File: src/rtl/regarb_pkg.sv
// +--------------------------------------------------------------------+
// | regarb_pkg : shared types and default sizes for the register-file  |
// | write arbiter.                          Revision: 1.0              |
// +--------------------------------------------------------------------+
`default_nettype none

package regarb_pkg;

  localparam int DEF_N     = 16;
  localparam int DEF_NREQ  = 4;
  localparam int DEF_NREG  = 8;
  // Destination index width carried on each requester's req_reg lane.
  localparam int REG_IDX_W = 3;

  typedef enum logic [0:0] {
    IDLE  = 1'b0,
    CLEAR = 1'b1
  } state_t;

endpackage

`default_nettype wire

File: src/rtl/rr_arbiter.sv
// +--------------------------------------------------------------------+
// | rr_arbiter : combinational round-robin pick, searching upward from |
// | ptr modulo NREQ.                        Revision: 1.0              |
// +--------------------------------------------------------------------+
`default_nettype none

module rr_arbiter #(
  parameter int NREQ = 4,
  parameter int PW   = 2
) (
  input  logic [NREQ-1:0] req,
  input  logic [PW-1:0]   ptr,
  output logic [NREQ-1:0] gnt
);

  logic          w_found;
  logic [PW-1:0] w_idx;

  always_comb begin
    gnt     = '0;
    w_found = 1'b0;
    w_idx   = '0;
    for (int k = 0; k < NREQ; k++) begin
      w_idx = PW'((int'(ptr) + k) % NREQ);
      if (!w_found && req[w_idx]) begin
        gnt[w_idx] = 1'b1;
        w_found    = 1'b1;
      end
    end
  end

endmodule

`default_nettype wire

File: src/rtl/regfile_write_arbiter.sv
// +--------------------------------------------------------------------+
// | regfile_write_arbiter : round-robin write port arbiter with a      |
// | sequenced clear of the whole register file. Revision: 1.0          |
// +--------------------------------------------------------------------+
`default_nettype none

module regfile_write_arbiter
  import regarb_pkg::*;
#(
  parameter int N    = DEF_N,
  parameter int NREQ = DEF_NREQ,
  parameter int NREG = DEF_NREG
) (
  input  logic                      Clk,
  input  logic                      Reset_n,
  input  logic [NREQ-1:0]           req,
  input  logic [NREQ*REG_IDX_W-1:0] req_reg,
  input  logic [NREQ*N-1:0]         req_data,
  input  logic                      clear_start,
  output logic [NREQ-1:0]           gnt,
  output logic [NREG-1:0]           ld,
  output logic [NREG-1:0]           clr,
  output logic [N-1:0]              bus_data,
  output logic                      busy
);

  localparam int PW = (NREQ > 1) ? $clog2(NREQ) : 1;
  localparam int CW = (NREG > 1) ? $clog2(NREG) : 1;

  state_t                 r_state;
  state_t                 w_state_nxt;
  logic [PW-1:0]          r_ptr;
  logic [CW-1:0]          r_cnt;
  logic [NREG-1:0]        r_ld;
  logic [NREG-1:0]        r_clr;
  logic [N-1:0]           r_bus;

  logic                   w_arb_en;
  logic                   w_xfer;
  logic [NREQ-1:0]        w_rr_gnt;
  logic [NREQ-1:0]        w_gnt;
  logic [PW-1:0]          w_gidx;
  logic [PW-1:0]          w_ptr_nxt;
  logic [REG_IDX_W-1:0]   w_sel_reg;
  logic [N-1:0]           w_sel_data;
  logic [NREG-1:0]        w_ld_dec;
  logic [NREG-1:0]        w_clr_dec;

  rr_arbiter #(
    .NREQ (NREQ),
    .PW   (PW)
  ) u_rr_arbiter (
    .req  (req),
    .ptr  (r_ptr),
    .gnt  (w_rr_gnt)
  );

  // Arbitration is only open in IDLE and yields to a same-cycle clear request.
  always_comb begin
    w_state_nxt = r_state;
    w_arb_en    = 1'b0;
    case (r_state)
      IDLE: begin
        if (clear_start) w_state_nxt = CLEAR;
        else             w_arb_en    = 1'b1;
      end
      CLEAR: begin
        if (r_cnt == CW'(NREG - 1)) w_state_nxt = IDLE;
      end
      default: w_state_nxt = IDLE;
    endcase
  end

  assign w_gnt  = w_arb_en ? w_rr_gnt : '0;
  assign w_xfer = |w_gnt;

  always_comb begin
    w_gidx     = '0;
    w_sel_reg  = '0;
    w_sel_data = '0;
    for (int i = 0; i < NREQ; i++) begin
      if (w_gnt[i]) begin
        w_gidx     = PW'(i);
        w_sel_reg  = req_reg[i*REG_IDX_W +: REG_IDX_W];
        w_sel_data = req_data[i*N +: N];
      end
    end
  end

  assign w_ptr_nxt = (w_gidx == PW'(NREQ - 1)) ? '0 : w_gidx + PW'(1);

  always_comb begin
    w_ld_dec  = '0;
    w_clr_dec = '0;
    for (int r = 0; r < NREG; r++) begin
      w_ld_dec[r]  = (w_sel_reg == REG_IDX_W'(r));
      w_clr_dec[r] = (r_cnt == CW'(r));
    end
  end

  always_ff @(posedge Clk or negedge Reset_n) begin
    if (!Reset_n) r_state <= IDLE;
    else          r_state <= w_state_nxt;
  end

  // clr lags cnt by one cycle, so the last strobe lands in the first IDLE
  // cycle; any grant there produces ld one cycle later, keeping them disjoint.
  always_ff @(posedge Clk or negedge Reset_n) begin
    if (!Reset_n) begin
      r_ptr <= '0;
      r_cnt <= '0;
      r_ld  <= '0;
      r_clr <= '0;
      r_bus <= '0;
    end else begin
      r_ld <= w_xfer ? w_ld_dec : '0;
      if (w_xfer) begin
        r_bus <= w_sel_data;
        r_ptr <= w_ptr_nxt;
      end
      if (r_state == IDLE) begin
        r_clr <= '0;
        if (clear_start) r_cnt <= '0;
      end else begin
        r_clr <= w_clr_dec;
        r_cnt <= r_cnt + CW'(1);
      end
    end
  end

  assign gnt      = w_gnt;
  assign ld       = r_ld;
  assign clr      = r_clr;
  assign bus_data = r_bus;
  assign busy     = (r_state == CLEAR);

endmodule

`default_nettype wire

File: config.mk
export PLATFORM = ihp-sg13g2
export DESIGN_NAME = regfile_write_arbiter
export DESIGN_NICKNAME = d
export VERILOG_FILES = /design/src/rtl/regarb_pkg.sv /design/src/rtl/rr_arbiter.sv /design/src/rtl/regfile_write_arbiter.sv
export SDC_FILE = /design/constraint.sdc
export NUM_CORES = 1
export LEC_CHECK = 0
export BUFFER_PORTS_ARGS = -buffer_cell sg13g2_buf_1
export CAP_MARGIN = 25
export CORE_ASPECT_RATIO = 1.4
export CORE_UTILIZATION = 30
export DETAILED_ROUTE_END_ITERATION = 16
export SKIP_CTS_REPAIR_TIMING = 1
export SYNTH_ARGS = -nofsm -noshare
export SYNTH_HDL_FRONTEND = slang
export SYNTH_HIERARCHICAL = 1
export SYNTH_SLANG_ARGS = --single-unit
File: constraint.sdc
create_clock -name Clk -period 3.6 [get_ports Clk]
set_input_delay 0 -clock Clk [delete_from_list [all_inputs] [get_ports Clk]]
set_output_delay 0 -clock Clk [all_outputs]
set_load 0.01 [all_outputs]
Word level (Yosys, flattened, before mapping)
Index checks and enable logic that the tools add are counted.

Register bits: 38. Input bits: 83. Output and inout bits: 37. Logic and storage cells: 97.

$add $sub $neg: 5. $lt $le $gt $ge: 8. Equal/unequal tests: 15. Muxes and demuxes: 45. Bitwise operators: 4. Reductions and logical operators: 14.

Operators with widths (number): $mux W16 (4); $eq A3 B3 Y1 const B (8); $mux W4 (5); $mux W3 (6); $mux W1 (16); $mux W8 (2); $eq A3 B2 Y1 const B (4); $lt A2 B3 Y1 const B (4); $or A4 B4 Y4 (3); $bmux W1 S2 (4); $demux W1 S2 (4); $ge A2 B1 Y1 const B (4); $logic_and A1 B1 Y1 (7); $eq A3 B1 Y1 const B (2); $logic_not A3 Y1 (2); $mux W2 (3); $add A2 B1 Y2 const B (2); $add A2 B2 Y2 const B (2); $reduce_or A4 Y1 (1); $add A3 B1 Y3 const B (1); $logic_not A1 Y1 (3); $eq A2 B2 Y1 const B (1); $pmux W1 S2 (1); $reduce_bool A2 Y1 (1); $not A1 Y1 (1).

Depth between registers and ports, before layout
Gate-level depths: netlist of the first run.

Word-level depth: 19. Gate-level depth with buffers: 10. Depth with buffers taken out: 7.

Modules after synthesis
The synthesis of the first run kept the hierarchy.

Modules (own cells, without submodules): regfile_write_arbiter (times used 1, cells an instance 207, area each 3684.2 sq um, seq. area each 1861.6 sq um); rr_arbiter (times used 1, cells an instance 21, area each 190.5 sq um, seq. area each 0.0 sq um).

Worst setup path before layout of the first run
OpenSTA, ideal clock, no wires.

Path kind: reg-to-reg. From: register r_ptr[0]. To: register r_bus[10] (netlist: bus_data[10]). Library setup time: 129 ps. Arrival: 1199 ps. Required time: 3471 ps. Path slack: 2272 ps. Cell stages (with the launch flop): 10. Path buffers: 2. Period minus slack after synthesis: 1328 ps. Path through: dfrbpq_1 > nand2b_1 > a221oi_1 > nor2_1 > nor2b_1 > and2_1 > buf_2 > buf_8 > a21oi_2 > a22oi_1.

Elaborated cells between the ends (all ways): 53. Classes of those cells: 3 x add/sub; 8 x order compare; 28 x mux; 3 x bitwise; 11 x reduce/logical.

RTL lines: from (decl) (line regfile_write_arbiter.sv:32) `logic [PW-1:0] r_ptr;`; from (signal assigned) (line regfile_write_arbiter.sv:119) `r_ptr <= w_ptr_nxt;`; parallel branches: the longest is 11 deep, another holds $lt A2 B3 Y1; $mux W4 * (line rr_arbiter.sv:25) `if (!w_found && req[w_idx]) begin`; net w_rr_gnt[2] (line regfile_write_arbiter.sv:40) `logic [NREQ-1:0] w_rr_gnt;`; $mux W4 * (line regfile_write_arbiter.sv:74) `assign w_gnt = w_arb_en ? w_rr_gnt : '0;`; $mux W16 (2 in a row) (line regfile_write_arbiter.sv:82) `if (w_gnt[i]) begin`; to (signal assigned) (line regfile_write_arbiter.sv:118) `r_bus <= w_sel_data;`; to (decl) (line regfile_write_arbiter.sv:36) `logic [N-1:0] r_bus;`.

Mark *: on every way through the listed nets, which the timed path passes. The select of a mux whose other input is x is not followed. A chain may end at the register's enable or synchronous reset.

Final worst setup path of the first run
From: register r_ptr[1]. To: register r_bus[3] (netlist: bus_data[3]).

Same word-level chain as after synthesis.

==> flow_summary.html, run 1 <==
<table>
<tr><th>Metric</th><th>Value</th></tr>
<tr><th colspan="2">Global route</th></tr>
<tr><td>Largest net degree at the start of global routing</td><td>9</td></tr>
<tr><td>Global route overflow</td><td>0</td></tr>
<tr><td>Overall Global Routing Usage</td><td>5.98%</td></tr>
<tr><td>Antenna violations before repair</td><td>0</td></tr>
<tr><td>Wire length of the first global-routing pass</td><td>14.5 mm</td></tr>
<tr><td>Vias in the first global route</td><td>2182</td></tr>
<tr><th colspan="2">Power</th></tr>
<tr><td>Pwr Total</td><td>1.51 mW</td></tr>
<tr><td>Power density normalized to cell area</td><td>300 nW/um^2</td></tr>
<tr><td>Leakage</td><td>496 nW</td></tr>
<tr><td>Worst-case vdd ir drop</td><td>2.51 mV</td></tr>
<tr><th colspan="2">Floorplan</th></tr>
<tr><td>Total die area</td><td>22200 um^2</td></tr>
<tr><td>Core region area</td><td>12600 um^2</td></tr>
<tr><td>Effective utilization at floorplan</td><td>30.7%</td></tr>
<tr><td>Overall die height</td><td>169 um</td></tr>
<tr><td>Row count</td><td>35</td></tr>
<tr><td>Horizontal extent of the die</td><td>131 um</td></tr>
<tr><td>I/O pin total</td><td>120</td></tr>
<tr><td>Tapcells</td><td>0</td></tr>
<tr><th colspan="2">Synth</th></tr>
<tr><td>Synth Area per Inst</td><td>17.0 um^2</td></tr>
<tr><td>Xor and xnor fraction of the mapped netlist area</td><td>0.749%</td></tr>
<tr><td>Synthesized Nets</td><td>311</td></tr>
<tr><td>Portion of the post-synthesis area used by sequential elements</td><td>48.0%</td></tr>
<tr><td>Number of register bits inferred by synthesis</td><td>38</td></tr>
<tr><td>Distinct cells, synth</td><td>31</td></tr>
<tr><td>Simple logic cell fraction of the synthesized area</td><td>17.9%</td></tr>
<tr><td>Mux share of post-synthesis cell area</td><td>0.468%</td></tr>
<tr><td>Mapped Cells</td><td>228</td></tr>
<tr><td>Post-synthesis compound-gate area fraction</td><td>21.7%</td></tr>
<tr><td>Main combinational cell family by area after synthesis</td><td>compound AO/OA/AOI/OAI gates</td></tr>
<tr><td>Yosys synthesis warning count</td><td>4</td></tr>
<tr><td>Summed instance area of the synthesized netlist</td><td>3880 um^2</td></tr>
<tr><td>Most frequently used flop master after synthesis</td><td>sg13g2_dfrbpq_1</td></tr>
<tr><th colspan="2">Cells and area</th></tr>
<tr><td>Syn-to-layout area delta</td><td>30.1%</td></tr>
<tr><td>Fraction of layout instances using a drive strength above 1</td><td>8.16%</td></tr>
<tr><td>Number of fill cells</td><td>815</td></tr>
<tr><td>Total number of nets in the final design</td><td>463</td></tr>
<tr><td>Count of antenna diodes in the layout</td><td>0</td></tr>
<tr><td>Leading cell type in the layout, fill and taps excluded</td><td>sg13g2_buf_1</td></tr>
<tr><td>Most frequent cells in the layout</td><td>138 x sg13g2_buf_1, 38 x sg13g2_dfrbpq_1, 30 x sg13g2_inv_1</td></tr>
<tr><th colspan="2">Setup path</th></tr>
<tr><td>Cell count of the worst reg-to-reg path</td><td>10</td></tr>
<tr><td>Worst setup SP type</td><td>register</td></tr>
<tr><td>Category of the critical setup timing path</td><td>reg -&gt; reg</td></tr>
<tr><td>R2R Setup Slk</td><td>1370 ps</td></tr>
<tr><td>Type of element capturing the critical path</td><td>register</td></tr>
<tr><td>R2r endpoint</td><td>bus_data[3]</td></tr>
<tr><td>Endpoint required time on the critical path</td><td>3700 ps</td></tr>
<tr><td>Launch point of the worst reg-to-reg path</td><td>r_ptr[1]</td></tr>
<tr><td>Crit path max fanout</td><td>8</td></tr>
<tr><td>Arrival time reported for the critical path endpoint</td><td>2340 ps</td></tr>
<tr><th colspan="2">Run status</th></tr>
<tr><td>Result of the run</td><td>complete, no violations</td></tr>
<tr><th colspan="2">Timing</th></tr>
<tr><td>Part of the cycle the worst path needs</td><td>62.0%</td></tr>
<tr><td>Relative slew slack</td><td>88.0%</td></tr>
<tr><td>Setup violations, final</td><td>0</td></tr>
<tr><td>Final-report hold violation count</td><td>0</td></tr>
<tr><td>Least-Margin Pin Slew</td><td>301 ps</td></tr>
<tr><td>Peak Freq</td><td>448 MHz</td></tr>
<tr><td>Max-fanout violation count</td><td>0</td></tr>
<tr><td>Final worst clock skew</td><td>5.95 ps</td></tr>
<tr><td>Unrepaired setup endpoints after global routing</td><td>false</td></tr>
<tr><td>Slew Limit Fails</td><td>0</td></tr>
<tr><td>Time the worst path needs with I/O delays and setup</td><td>2230 ps</td></tr>
<tr><td>Post-Route Setup TNS</td><td>0 ps</td></tr>
<tr><th colspan="2">Placement</th></tr>
<tr><td>Placer congestion estimate</td><td>0.596</td></tr>
<tr><td>Quantity of I/O buffers inserted on ports</td><td>119</td></tr>
<tr><td>Half-perimeter wire length of the detailed placement result</td><td>8.02 mm</td></tr>
<tr><th colspan="2">Clock tree</th></tr>
<tr><td>Clk slew on worst S/H paths</td><td>40 ps</td></tr>
<tr><td>Number of levels in the clock H-tree</td><td>3</td></tr>
<tr><td>Clock latency at the later pin of the worst-skew pair</td><td>220 ps</td></tr>
<tr><td>Root buf cell</td><td>sg13g2_buf_4</td></tr>
<tr><td>Number of clock sinks</td><td>38</td></tr>
<tr><td>CTS tree</td><td>done</td></tr>
<tr><td>Number of buffers created by CTS</td><td>9</td></tr>
<tr><td>Maximum clock path buffer count</td><td>2</td></tr>
<tr><th colspan="2">Drt</th></tr>
<tr><td>DR vias</td><td>2084</td></tr>
<tr><td>Count of routing violations after the opening detailed-route iteration</td><td>82</td></tr>
<tr><td>Aggregate routed wire length</td><td>9.51 mm</td></tr>
<tr><td>Via-per-instance ratio</td><td>5.48</td></tr>
<tr><td>Wire length per cell after detailed routing</td><td>25.0 um</td></tr>
<tr><td>Detailed-routing iteration count for the pre-antenna-repair pass</td><td>4</td></tr>
<tr><td>ANT nets after route</td><td>0</td></tr>
<tr><td>DR DRC count</td><td>0</td></tr>
<tr><th colspan="2">Job</th></tr>
<tr><td>Number of max-cap violations</td><td>0</td></tr>
<tr><th colspan="2">Min path</th></tr>
<tr><td>Classification of the worst-slack hold path</td><td>in -&gt; reg</td></tr>
<tr><td>Hold path cells</td><td>3</td></tr>
<tr><td>Capture endpoint of the worst hold path</td><td>bus_data[1]</td></tr>
<tr><td>Origin of the worst min-delay path</td><td>req_data[17]</td></tr>
</table>
logic make-up after synthesis:
kind of cell,Yosys count
flops,38
xor+xnor,2
simple gates,74
compound gates,68
buf+inv,45
mux,1
report_power, final:
group          switching [mW]  internal (mW)  total (mW)
registers              0.0645          0.782       0.846
logic                   0.270          0.213       0.483
clock network          0.0881         0.0930       0.182
critical path, stage by stage, from the launching register on:
cell                  delay, ps
sg13g2_dfrbpq_1             240
sg13g2_nor2_1                90
sg13g2_a221oi_1              90
sg13g2_nor2_1               210
sg13g2_nor2b_1              240
sg13g2_and2_1               200
sg13g2_buf_1                210
sg13g2_buf_1                280
sg13g2_a21oi_2              110
sg13g2_a22oi_1               80
sg13g2_dlygate4sd3_1        380
flip-flops by register name (all words and copies together), names as in the netlist:
name and cells:
bus_data 16, clr 8, ld 8, r_cnt 3, r_ptr 2, busy 1
per-layer routing:
metal	vias up	track usage, %	part of all wire [%]	wire (um)
Metal1	1142	-	-	-
Metal2	917	15.0	54	5100
Metal3	25	9.63	45	4280
Metal4	0	0	1.3	124
Metal5	-	0	0	0
through the flow:
step	hold slack (ps)	utilization (%)	cells	setup WS, ps	cell area (um^2)
4_1_cts	-40.6	37.7	363	1670	4760
5_1_grt	0.775	39.9	380	1210	5040
6_report	19.2	39.9	380	1370	5040
2_1_floorplan	97.0	-	228	2270	3880
3_5_place_dp	201	36.6	352	1700	4620
3_3_place_gp	195	36.6	352	1780	4620
worst max path at each step:
stage | start | end | slack, ps | cells past startpoint
after floorplan | r_ptr[0] | bus_data[10] | 2270 | 9
after global placement | r_ptr[1] | bus_data[15] | 1780 | 10
after detailed placement | r_ptr[1] | bus_data[15] | 1700 | 10
after CTS | r_ptr[1] | bus_data[15] | 1670 | 10
after global routing | r_ptr[1] | bus_data[3] | 1210 | 10
final | r_ptr[1] | bus_data[3] | 1370 | 10
Yosys cell counts, types with 5 or more instances:
| cell type | number | area (um^2) |
|---|---|---|
| sg13g2_a21oi_1 | 7 | 63.5 |
| sg13g2_a21oi_2 | 14 | 203 |
| sg13g2_a221oi_1 | 19 | 276 |
| sg13g2_a22oi_1 | 22 | 239 |
| sg13g2_and2_1 | 21 | 191 |
| sg13g2_buf_2 | 6 | 54.4 |
| sg13g2_dfrbpq_1 | 38 | 1860 |
| sg13g2_inv_1 | 28 | 152 |
| sg13g2_nand2_1 | 10 | 72.6 |
| sg13g2_nor2_1 | 12 | 87.1 |
| sg13g2_nor3_1 | 5 | 45.4 |
| sg13g2_o21ai_1 | 5 | 45.4 |
final cells by class:
type / instances / area (um^2) / area share [%]
multi-input cells: 145 / 1580 / 31.4
flip-flops and latches: 38 / 1860 / 36.9
clock inverters: 2 / 10.9 / 0.216
clock buffers: 9 / 131 / 2.59
inverters: 31 / 178 / 3.53
repair buffers: 155 / 1280 / 25.4
Power figures use the tool's default switching activity.
==> inputs of run 2 (changes only) <==
Clock period 3.6 ns to 2.3 ns, I/O delays scaled along.
==> flow_summary.html, run 2 (same netlist as run 1, synthesis figures left out) <==
<table>
<tr><th>Metric</th><th>Value</th></tr>
<tr><th colspan="2">Timing</th></tr>
<tr><td>Final worst clock skew</td><td>5.20 ps (was 5.95 ps)</td></tr>
<tr><td>Unrepaired setup endpoints after global routing</td><td>false (unchanged)</td></tr>
<tr><td>Relative slew slack</td><td>88.0% (about the same)</td></tr>
<tr><td>Peak Freq</td><td>572 MHz (was 448 MHz)</td></tr>
<tr><td>Final-report hold violation count</td><td>0 (unchanged)</td></tr>
<tr><td>Time the worst path needs with I/O delays and setup</td><td>1750 ps (was 2230 ps)</td></tr>
<tr><td>Max-fanout violation count</td><td>0 (unchanged)</td></tr>
<tr><td>Slew Limit Fails</td><td>0 (unchanged)</td></tr>
<tr><td>Post-Route Setup TNS</td><td>0 ps (unchanged)</td></tr>
<tr><td>Part of the cycle the worst path needs</td><td>76.1% (was 62.0%)</td></tr>
<tr><td>Least-Margin Pin Slew</td><td>301 ps (about the same)</td></tr>
<tr><td>Setup violations, final</td><td>0 (unchanged)</td></tr>
<tr><th colspan="2">Drt</th></tr>
<tr><td>Via-per-instance ratio</td><td>5.52 (was 5.48)</td></tr>
<tr><td>Aggregate routed wire length</td><td>9.80 mm (was 9.51 mm)</td></tr>
<tr><td>Count of routing violations after the opening detailed-route iteration</td><td>97 (was 82)</td></tr>
<tr><td>Wire length per cell after detailed routing</td><td>25.8 um (was 25.0 um)</td></tr>
<tr><td>ANT nets after route</td><td>0 (unchanged)</td></tr>
<tr><td>DR DRC count</td><td>0 (unchanged)</td></tr>
<tr><td>DR vias</td><td>2096 (was 2084)</td></tr>
<tr><td>Detailed-routing iteration count for the pre-antenna-repair pass</td><td>4 (unchanged)</td></tr>
<tr><th colspan="2">Cells and area</th></tr>
<tr><td>Total number of nets in the final design</td><td>463 (unchanged)</td></tr>
<tr><td>Count of antenna diodes in the layout</td><td>0 (unchanged)</td></tr>
<tr><td>Final Cell Area</td><td>5030 um^2 (was 5040 um^2)</td></tr>
<tr><td>Storage element area</td><td>1860 um^2 (unchanged)</td></tr>
<tr><td>Max reg flops</td><td>16 (unchanged)</td></tr>
<tr><td>Syn-to-layout area delta</td><td>29.9% (was 30.1%)</td></tr>
<tr><td>Fraction of layout instances using a drive strength above 1</td><td>8.42% (was 8.16%)</td></tr>
<tr><td>Total area of multi-input combinational cells</td><td>1580 um^2 (unchanged)</td></tr>
<tr><td>Number of fill cells</td><td>830 (was 815)</td></tr>
<tr><td>Leading cell type in the layout, fill and taps excluded</td><td>sg13g2_buf_1 (unchanged)</td></tr>
<tr><td>Most frequent cells in the layout</td><td>138 x sg13g2_buf_1, 38 x sg13g2_dfrbpq_1, 30 x sg13g2_inv_1 (unchanged)</td></tr>
<tr><th colspan="2">Clock tree</th></tr>
<tr><td>CTS tree</td><td>done (unchanged)</td></tr>
<tr><td>Number of clock sinks</td><td>38 (unchanged)</td></tr>
<tr><td>Root buf cell</td><td>sg13g2_buf_4 (unchanged)</td></tr>
<tr><td>Clk slew on worst S/H paths</td><td>40 ps (about the same)</td></tr>
<tr><td>Maximum clock path buffer count</td><td>2 (unchanged)</td></tr>
<tr><td>Number of buffers created by CTS</td><td>9 (unchanged)</td></tr>
<tr><td>Number of levels in the clock H-tree</td><td>3 (unchanged)</td></tr>
<tr><td>Clock latency at the later pin of the worst-skew pair</td><td>220 ps (about the same)</td></tr>
<tr><th colspan="2">Setup path</th></tr>
<tr><td>Launch point of the worst reg-to-reg path</td><td>r_ptr[1] (unchanged)</td></tr>
<tr><td>Category of the critical setup timing path</td><td>reg -&gt; reg (unchanged)</td></tr>
<tr><td>Arrival time reported for the critical path endpoint</td><td>1840 ps (was 2340 ps)</td></tr>
<tr><td>Endpoint required time on the critical path</td><td>2390 ps (was 3700 ps)</td></tr>
<tr><td>Type of element capturing the critical path</td><td>register (unchanged)</td></tr>
<tr><td>CP startpoint</td><td>r_ptr[1] (unchanged)</td></tr>
<tr><td>Crit path max fanout</td><td>8 (unchanged)</td></tr>
<tr><td>Worst setup SP type</td><td>register (unchanged)</td></tr>
<tr><td>Cell count of the worst reg-to-reg path</td><td>8 (was 10)</td></tr>
<tr><td>R2r endpoint</td><td>bus_data[1] (was bus_data[3])</td></tr>
<tr><td>R2R Setup Slk</td><td>550 ps (was 1370 ps)</td></tr>
<tr><th colspan="2">Run status</th></tr>
<tr><td>Result of the run</td><td>complete, no violations (unchanged)</td></tr>
<tr><th colspan="2">Floorplan</th></tr>
<tr><td>Core region area</td><td>12600 um^2 (unchanged)</td></tr>
<tr><td>Tapcells</td><td>0 (unchanged)</td></tr>
<tr><td>Horizontal extent of the die</td><td>131 um (unchanged)</td></tr>
<tr><td>Effective utilization at floorplan</td><td>30.7% (unchanged)</td></tr>
<tr><td>Overall die height</td><td>169 um (unchanged)</td></tr>
<tr><td>I/O pin total</td><td>120 (unchanged)</td></tr>
<tr><td>Row count</td><td>35 (unchanged)</td></tr>
<tr><td>Total die area</td><td>22200 um^2 (unchanged)</td></tr>
<tr><th colspan="2">Job</th></tr>
<tr><td>Number of max-cap violations</td><td>0 (unchanged)</td></tr>
<tr><th colspan="2">Min path</th></tr>
<tr><td>Classification of the worst-slack hold path</td><td>in -&gt; reg (unchanged)</td></tr>
<tr><td>Capture endpoint of the worst hold path</td><td>bus_data[6] (was bus_data[1])</td></tr>
<tr><td>Origin of the worst min-delay path</td><td>req_data[22] (was req_data[17])</td></tr>
<tr><td>Hold path cells</td><td>3 (unchanged)</td></tr>
<tr><th colspan="2">Global route</th></tr>
<tr><td>Overall Global Routing Usage</td><td>6.03% (was 5.98%)</td></tr>
<tr><td>Antenna violations before repair</td><td>0 (unchanged)</td></tr>
<tr><td>Largest net degree at the start of global routing</td><td>9 (unchanged)</td></tr>
<tr><td>Global route overflow</td><td>0 (unchanged)</td></tr>
<tr><td>Wire length of the first global-routing pass</td><td>14.6 mm (was 14.5 mm)</td></tr>
<tr><td>Vias in the first global route</td><td>2172 (was 2182)</td></tr>
<tr><th colspan="2">Placement</th></tr>
<tr><td>Half-perimeter wire length of the detailed placement result</td><td>8.09 mm (was 8.02 mm)</td></tr>
<tr><td>Quantity of I/O buffers inserted on ports</td><td>119 (unchanged)</td></tr>
<tr><td>Placer congestion estimate</td><td>0.596 (about the same)</td></tr>
<tr><td>DP Area</td><td>4630 um^2 (was 4620 um^2)</td></tr>
<tr><th colspan="2">Power</th></tr>
<tr><td>Power density normalized to cell area</td><td>468 nW/um^2 (was 300 nW/um^2)</td></tr>
<tr><td>Leakage</td><td>493 nW (was 496 nW)</td></tr>
<tr><td>Worst-case vdd ir drop</td><td>5.37 mV (was 2.51 mV)</td></tr>
</table>
run 2: changes by cell type in the layout (fill, tap and decap cells not counted):
cell and change:
sg13g2_buf_2 +1, sg13g2_dlygate4sd3_1 -1
run 2: routing by layer:
layer / global-route usage, % / routed length [um]
Metal2: 15.4 / 5260
Metal3: 9.47 / 4400
Metal4: 0 / 137
Metal5: 0 / 0
run 2: worst max-delay path: stages (launching register included):
cell and delay [ps]:
sg13g2_dfrbpq_1 240, sg13g2_nor2_1 80, sg13g2_a221oi_1 80, sg13g2_nor2_1 200, sg13g2_nor2b_1 230, sg13g2_and2_1 280, sg13g2_buf_1 300, sg13g2_a21oi_2 110
sg13g2_a22oi_1 80
run 2: worst max-delay path by stage:
| stage | end | slack, ps | depth (start not counted) |
|---|---|---|---|
| after floorplan | bus_data[10] | 970 | 9 |
| after global placement | bus_data[15] | 630 | 8 |
| after detailed placement | bus_data[1] | 540 | 8 |
| after CTS | bus_data[1] | 530 | 8 |
| after global routing | bus_data[1] | 370 | 8 |
| final | bus_data[1] | 550 | 8 |
run 2: area by class of cell:
cell class	count	area share, %
Timing Repair Buffer	155	25.3
Clock buffer	9	2.59
Inverter	31	3.53
Clock inverter	2	0.216
Sequential cell	38	37.0
Multi-Input combinational cell	145	31.4
run 2: power by group:
part / internal [mW] / switching (mW)
sequential: 1.22 / 0.101
clock: 0.146 / 0.141
combinational: 0.324 / 0.423
run 2: through the flow:
step           cells  total power [mW]  util (%)  hold WS (ps)  setup WS, ps
2_1_floorplan    228              1.84         -          97.0           972
4_1_cts          364              2.37      37.8         -37.4           531
5_1_grt          380              2.53      39.8          8.69           370
3_5_place_dp     353              2.08      36.7           199           541
6_report         380              2.36      39.8          13.8           550
3_3_place_gp     353              2.05      36.7           194           627
==> inputs of run 3 (changes only) <==
Settings changed: ABC_AREA from default to 1.
Clock period 2.3 ns to 1.6 ns, I/O delays scaled along.
==> flow_summary.html, run 3 <==
<table>
<tr><th>Metric</th><th>Value</th></tr>
<tr><th colspan="2">Cells and area</th></tr>
<tr><td>Fraction of layout instances using a drive strength above 1</td><td>21.0% (was 8.42%)</td></tr>
<tr><td>Final std cells w/o fill</td><td>495 (was 380)</td></tr>
<tr><td>Most frequent cells in the layout</td><td>152 x sg13g2_buf_1, 56 x sg13g2_nor2b_1, 52 x sg13g2_nand2_1 (was 138 x sg13g2_buf_1, 38 x sg13g2_dfrbpq_1, 30 x sg13g2_inv_1)</td></tr>
<tr><td>Total number of nets in the final design</td><td>574 (was 463)</td></tr>
<tr><td>Max reg flops</td><td>16 (unchanged)</td></tr>
<tr><td>Final cell utilization of the core</td><td>44.9% (was 39.8%)</td></tr>
<tr><td>Count of antenna diodes in the layout</td><td>0 (unchanged)</td></tr>
<tr><td>Syn-to-layout area delta</td><td>45.4% (was 29.9%)</td></tr>
<tr><td>Leading cell type in the layout, fill and taps excluded</td><td>sg13g2_buf_1 (unchanged)</td></tr>
<tr><td>Final Cell Area</td><td>6040 um^2 (was 5030 um^2)</td></tr>
<tr><td>Number of fill cells</td><td>859 (was 830)</td></tr>
<tr><th colspan="2">Synth</th></tr>
<tr><td>Leading cell types by count after synthesis</td><td>68 x sg13g2_nand2_1, 61 x sg13g2_nor2b_1, 39 x sg13g2_nand3_1 (was 38 x sg13g2_dfrbpq_1, 28 x sg13g2_inv_1, 22 x sg13g2_a22oi_1)</td></tr>
<tr><td>Most frequently used flop master after synthesis</td><td>sg13g2_dfrbpq_1 (unchanged)</td></tr>
<tr><td>Synthesized Nets</td><td>382 (was 311)</td></tr>
<tr><td>Mapped Cells</td><td>299 (was 228)</td></tr>
<tr><td>Synth Area per Inst</td><td>13.9 um^2 (was 17.0 um^2)</td></tr>
<tr><td>Library cell with the largest summed area after synthesis</td><td>sg13g2_dfrbpq_1 (unchanged)</td></tr>
<tr><td>Count leader, synth</td><td>sg13g2_nand2_1 (was sg13g2_dfrbpq_1)</td></tr>
<tr><td>Cell types occupying the most area after synthesis</td><td>sg13g2_dfrbpq_1 45%, sg13g2_nor2b_1 13%, sg13g2_nand2_1 12% (was sg13g2_dfrbpq_1 48%, sg13g2_a221oi_1 7.1%, sg13g2_a22oi_1 6.2%)</td></tr>
<tr><td>Distinct cells, synth</td><td>22 (was 31)</td></tr>
<tr><td>Portion of the post-synthesis area used by sequential elements</td><td>44.8% (was 48.0%)</td></tr>
<tr><td>Yosys synthesis warning count</td><td>4 (unchanged)</td></tr>
<tr><td>Share of the synthesized area in the top cell type</td><td>44.8% (was 48.0%)</td></tr>
<tr><td>Number of register bits inferred by synthesis</td><td>38 (unchanged)</td></tr>
<tr><td>Summed instance area of the synthesized netlist</td><td>4150 um^2 (was 3880 um^2)</td></tr>
<tr><th colspan="2">Global route</th></tr>
<tr><td>Overall Global Routing Usage</td><td>6.22% (was 6.03%)</td></tr>
<tr><td>Largest net degree at the start of global routing</td><td>9 (unchanged)</td></tr>
<tr><td>Global route overflow</td><td>0 (unchanged)</td></tr>
<tr><td>Wire length of the first global-routing pass</td><td>16.1 mm (was 14.6 mm)</td></tr>
<tr><td>Antenna violations before repair</td><td>0 (unchanged)</td></tr>
<tr><td>Vias in the first global route</td><td>2402 (was 2172)</td></tr>
<tr><th colspan="2">Floorplan</th></tr>
<tr><td>Tapcells</td><td>0 (unchanged)</td></tr>
<tr><td>Overall die height</td><td>174 um (was 169 um)</td></tr>
<tr><td>I/O pin total</td><td>120 (unchanged)</td></tr>
<tr><td>Core region area</td><td>13500 um^2 (was 12600 um^2)</td></tr>
<tr><td>Effective utilization at floorplan</td><td>30.9% (was 30.7%)</td></tr>
<tr><td>Row count</td><td>36 (was 35)</td></tr>
<tr><td>Horizontal extent of the die</td><td>134 um (was 131 um)</td></tr>
<tr><td>Total die area</td><td>23400 um^2 (was 22200 um^2)</td></tr>
<tr><th colspan="2">Timing</th></tr>
<tr><td>Peak Freq</td><td>610 MHz (was 572 MHz)</td></tr>
<tr><td>Final-report hold violation count</td><td>0 (unchanged)</td></tr>
<tr><td>Part of the cycle the worst path needs</td><td>102% (was 76.1%)</td></tr>
<tr><td>Unrepaired setup endpoints after global routing</td><td>true (was false)</td></tr>
<tr><td>Final worst clock skew</td><td>6.39 ps (was 5.20 ps)</td></tr>
<tr><td>Setup violations, final</td><td>21 (was 0)</td></tr>
<tr><td>Final worst slack</td><td>-38.6 ps (was 550 ps)</td></tr>
<tr><td>Time the worst path needs with I/O delays and setup</td><td>1640 ps (was 1750 ps)</td></tr>
<tr><td>Slew Limit Fails</td><td>0 (unchanged)</td></tr>
<tr><td>Max-fanout violation count</td><td>0 (unchanged)</td></tr>
<tr><td>Relative slew slack</td><td>90.8% (was 88.0%)</td></tr>
<tr><td>Least-Margin Pin Slew</td><td>231 ps (was 301 ps)</td></tr>
<tr><th colspan="2">Drt</th></tr>
<tr><td>Aggregate routed wire length</td><td>11.2 mm (was 9.80 mm)</td></tr>
<tr><td>ANT nets after route</td><td>0 (unchanged)</td></tr>
<tr><td>Detailed-routing iteration count for the pre-antenna-repair pass</td><td>4 (unchanged)</td></tr>
<tr><td>Wire length on Metal4</td><td>380 um (was 137 um)</td></tr>
<tr><td>Top layer reached by signal wires</td><td>Metal5 (was Metal4)</td></tr>
<tr><td>Via-per-instance ratio</td><td>5.15 (was 5.52)</td></tr>
<tr><td>DR DRC count</td><td>0 (unchanged)</td></tr>
<tr><td>Count of routing violations after the opening detailed-route iteration</td><td>170 (was 97)</td></tr>
<tr><td>Routed Metal2 length</td><td>5.99 mm (was 5.26 mm)</td></tr>
<tr><td>Detailed-routed wire length on Metal3</td><td>4.76 mm (was 4.40 mm)</td></tr>
<tr><td>Wire length per cell after detailed routing</td><td>22.6 um (was 25.8 um)</td></tr>
<tr><td>DR vias</td><td>2547 (was 2096)</td></tr>
<tr><th colspan="2">Setup path</th></tr>
<tr><td>Category of the critical setup timing path</td><td>reg -&gt; reg (unchanged)</td></tr>
<tr><td>R2r endpoint</td><td>ld[1] (was bus_data[1])</td></tr>
<tr><td>Arrival time reported for the critical path endpoint</td><td>1750 ps (was 1840 ps)</td></tr>
<tr><td>Ordered cell list for the critical path</td><td>buf_8 &gt; inv_8 &gt; nand2_2 &gt; nand2_2 &gt; nand2_2 &gt; nand2_2 &gt; nand2_2 &gt; nor2b_1 &gt; nor2b_1 &gt; nand3_1 &gt; o21ai_1 &gt; buf_2 &gt; nand2_2 &gt; nor2b_2 &gt; nor2_2 &gt; nand2_2 &gt; buf_1 &gt; nor2_2 (was nor2_1 &gt; a221oi_1 &gt; nor2_1 &gt; nor2b_1 &gt; and2_1 &gt; buf_1 &gt; a21oi_2 &gt; a22oi_1)</td></tr>
<tr><td>Family with the most delay on the worst path</td><td>simple AND/OR/NAND/NOR gates (unchanged)</td></tr>
<tr><td>CP startpoint</td><td>r_ptr[0] (was r_ptr[1])</td></tr>
<tr><td>Max stage delay on crit path</td><td>210 ps (was 300 ps)</td></tr>
<tr><td>CP bufs+invs</td><td>4 (was 1)</td></tr>
<tr><td>R2R Setup Slk</td><td>-40 ps (was 550 ps)</td></tr>
<tr><td>Cell type with the highest occurrence count on the critical path</td><td>sg13g2_nand2_2 (was sg13g2_nor2_1)</td></tr>
<tr><td>Cell count of the worst reg-to-reg path</td><td>18 (was 8)</td></tr>
<tr><td>Crit path max fanout</td><td>7 (was 8)</td></tr>
<tr><td>Launch point of the worst reg-to-reg path</td><td>r_ptr[0] (was r_ptr[1])</td></tr>
<tr><td>Slowest-stage cell, CP</td><td>sg13g2_dfrbpq_2 (was sg13g2_buf_1)</td></tr>
<tr><td>Type of element capturing the critical path</td><td>register (unchanged)</td></tr>
<tr><td>Endpoint required time on the critical path</td><td>1710 ps (was 2390 ps)</td></tr>
<tr><td>Worst setup SP type</td><td>register (unchanged)</td></tr>
<tr><th colspan="2">Placement</th></tr>
<tr><td>Placer congestion estimate</td><td>0.597 (was 0.596)</td></tr>
<tr><td>Placement-stage worst setup slack</td><td>-115 ps (was 541 ps)</td></tr>
<tr><td>DP Area</td><td>5240 um^2 (was 4630 um^2)</td></tr>
<tr><td>Placed Instances</td><td>443 (was 353)</td></tr>
<tr><td>Half-perimeter wire length of the detailed placement result</td><td>9.08 mm (was 8.09 mm)</td></tr>
<tr><td>Quantity of I/O buffers inserted on ports</td><td>119 (unchanged)</td></tr>
<tr><th colspan="2">Clock tree</th></tr>
<tr><td>Root buf cell</td><td>sg13g2_buf_4 (unchanged)</td></tr>
<tr><td>Clock latency at the later pin of the worst-skew pair</td><td>230 ps (was 220 ps)</td></tr>
<tr><td>Maximum clock path buffer count</td><td>2 (unchanged)</td></tr>
<tr><td>Number of clock sinks</td><td>38 (unchanged)</td></tr>
<tr><td>Number of buffers created by CTS</td><td>9 (unchanged)</td></tr>
<tr><td>Clk slew on worst S/H paths</td><td>40 ps (about the same)</td></tr>
<tr><td>CTS tree</td><td>done (unchanged)</td></tr>
<tr><td>Number of levels in the clock H-tree</td><td>3 (unchanged)</td></tr>
<tr><th colspan="2">Power</th></tr>
<tr><td>Pwr Total</td><td>3.92 mW (was 2.36 mW)</td></tr>
<tr><td>Power density normalized to cell area</td><td>649 nW/um^2 (was 468 nW/um^2)</td></tr>
<tr><td>Worst-case vdd ir drop</td><td>6.15 mV (was 5.37 mV)</td></tr>
<tr><td>Leakage</td><td>494 nW (was 493 nW)</td></tr>
<tr><th colspan="2">Run status</th></tr>
<tr><td>Result of the run</td><td>complete, but fails checks (was complete, no violations)</td></tr>
<tr><td>Failing checks</td><td>setup timing</td></tr>
<tr><th colspan="2">Min path</th></tr>
<tr><td>Origin of the worst min-delay path</td><td>req_reg[2] (was req_data[22])</td></tr>
<tr><td>Classification of the worst-slack hold path</td><td>in -&gt; reg (unchanged)</td></tr>
<tr><td>Capture endpoint of the worst hold path</td><td>ld[0] (was bus_data[6])</td></tr>
<tr><td>Hold path cells</td><td>4 (was 3)</td></tr>
<tr><th colspan="2">Job</th></tr>
<tr><td>Number of max-cap violations</td><td>0 (unchanged)</td></tr>
</table>
[run 3: cell types whose count changed in the layout (fill, tap and decap cells not counted), moves of 21 or more]
cell            before  now
sg13g2_a22oi_1      22    1
sg13g2_and2_1       21    0
sg13g2_inv_1        30    7
sg13g2_nand2_1      10   52
sg13g2_nand2_2       0   31
sg13g2_nand3_1       4   39
sg13g2_nor2b_1       1   56
[run 3: routing by layer]
layer / up-vias / GRT usage [%]
Metal5: - / 0
Metal4: 2 / 0.0194
Metal2: 1114 / 15.7
Metal1: 1380 / -
Metal3: 51 / 9.76
[run 3: metrics by stage]
stage	hold WS, ps	setup TNS [ps]
after detailed placement	195	-802
after global routing	15.3	-4340
after CTS	-52.7	-1180
after global placement	188	-301
final	23.1	-490
after floorplan	97.0	0
[run 3: cell families after synthesis]
group	after synthesis	share of synthesized area [%]
AOI/OAI and AO/OA	6	1.44
and+or+nand+nor	236	50.1
buffers and inverters	19	3.63
DFF	38	44.8
[run 3: tightest hold or removal path, cell delays in order]
cell	delay (ps)
sg13g2_buf_1	60
sg13g2_nand2_2	60
sg13g2_nand3_1	60
sg13g2_nor2_2	30
[run 3: area by class of cell]
| class | count | area [um^2] | area share [%] |
|---|---|---|---|
| Clock inverter | 2 | 10.9 | 0.180 |
| Multi-Input combinational cell | 242 | 2260 | 37.5 |
| Inverter | 13 | 111 | 1.83 |
| Clock buffer | 13 | 160 | 2.64 |
| Timing Repair Buffer | 187 | 1630 | 27.0 |
| Sequential cell | 38 | 1870 | 30.9 |
[run 3: how the worst max path moves through the flow]
stage	slack, ps	end	cells past startpoint
2_1_floorplan	1	bus_data[10]	15
5_1_grt	-210	ld[7]	17
4_1_cts	-120	bus_data[12]	16
6_report	-40	ld[1]	18
3_5_place_dp	-110	bus_data[3]	16
3_3_place_gp	-70	bus_data[10]	16
[run 3: power by group]
part           total, mW  switching [mW]  internal, mW
logic               1.55           0.828         0.722
clock network      0.458           0.220         0.238
registers           1.91           0.133          1.78
total               3.92            1.18          2.74
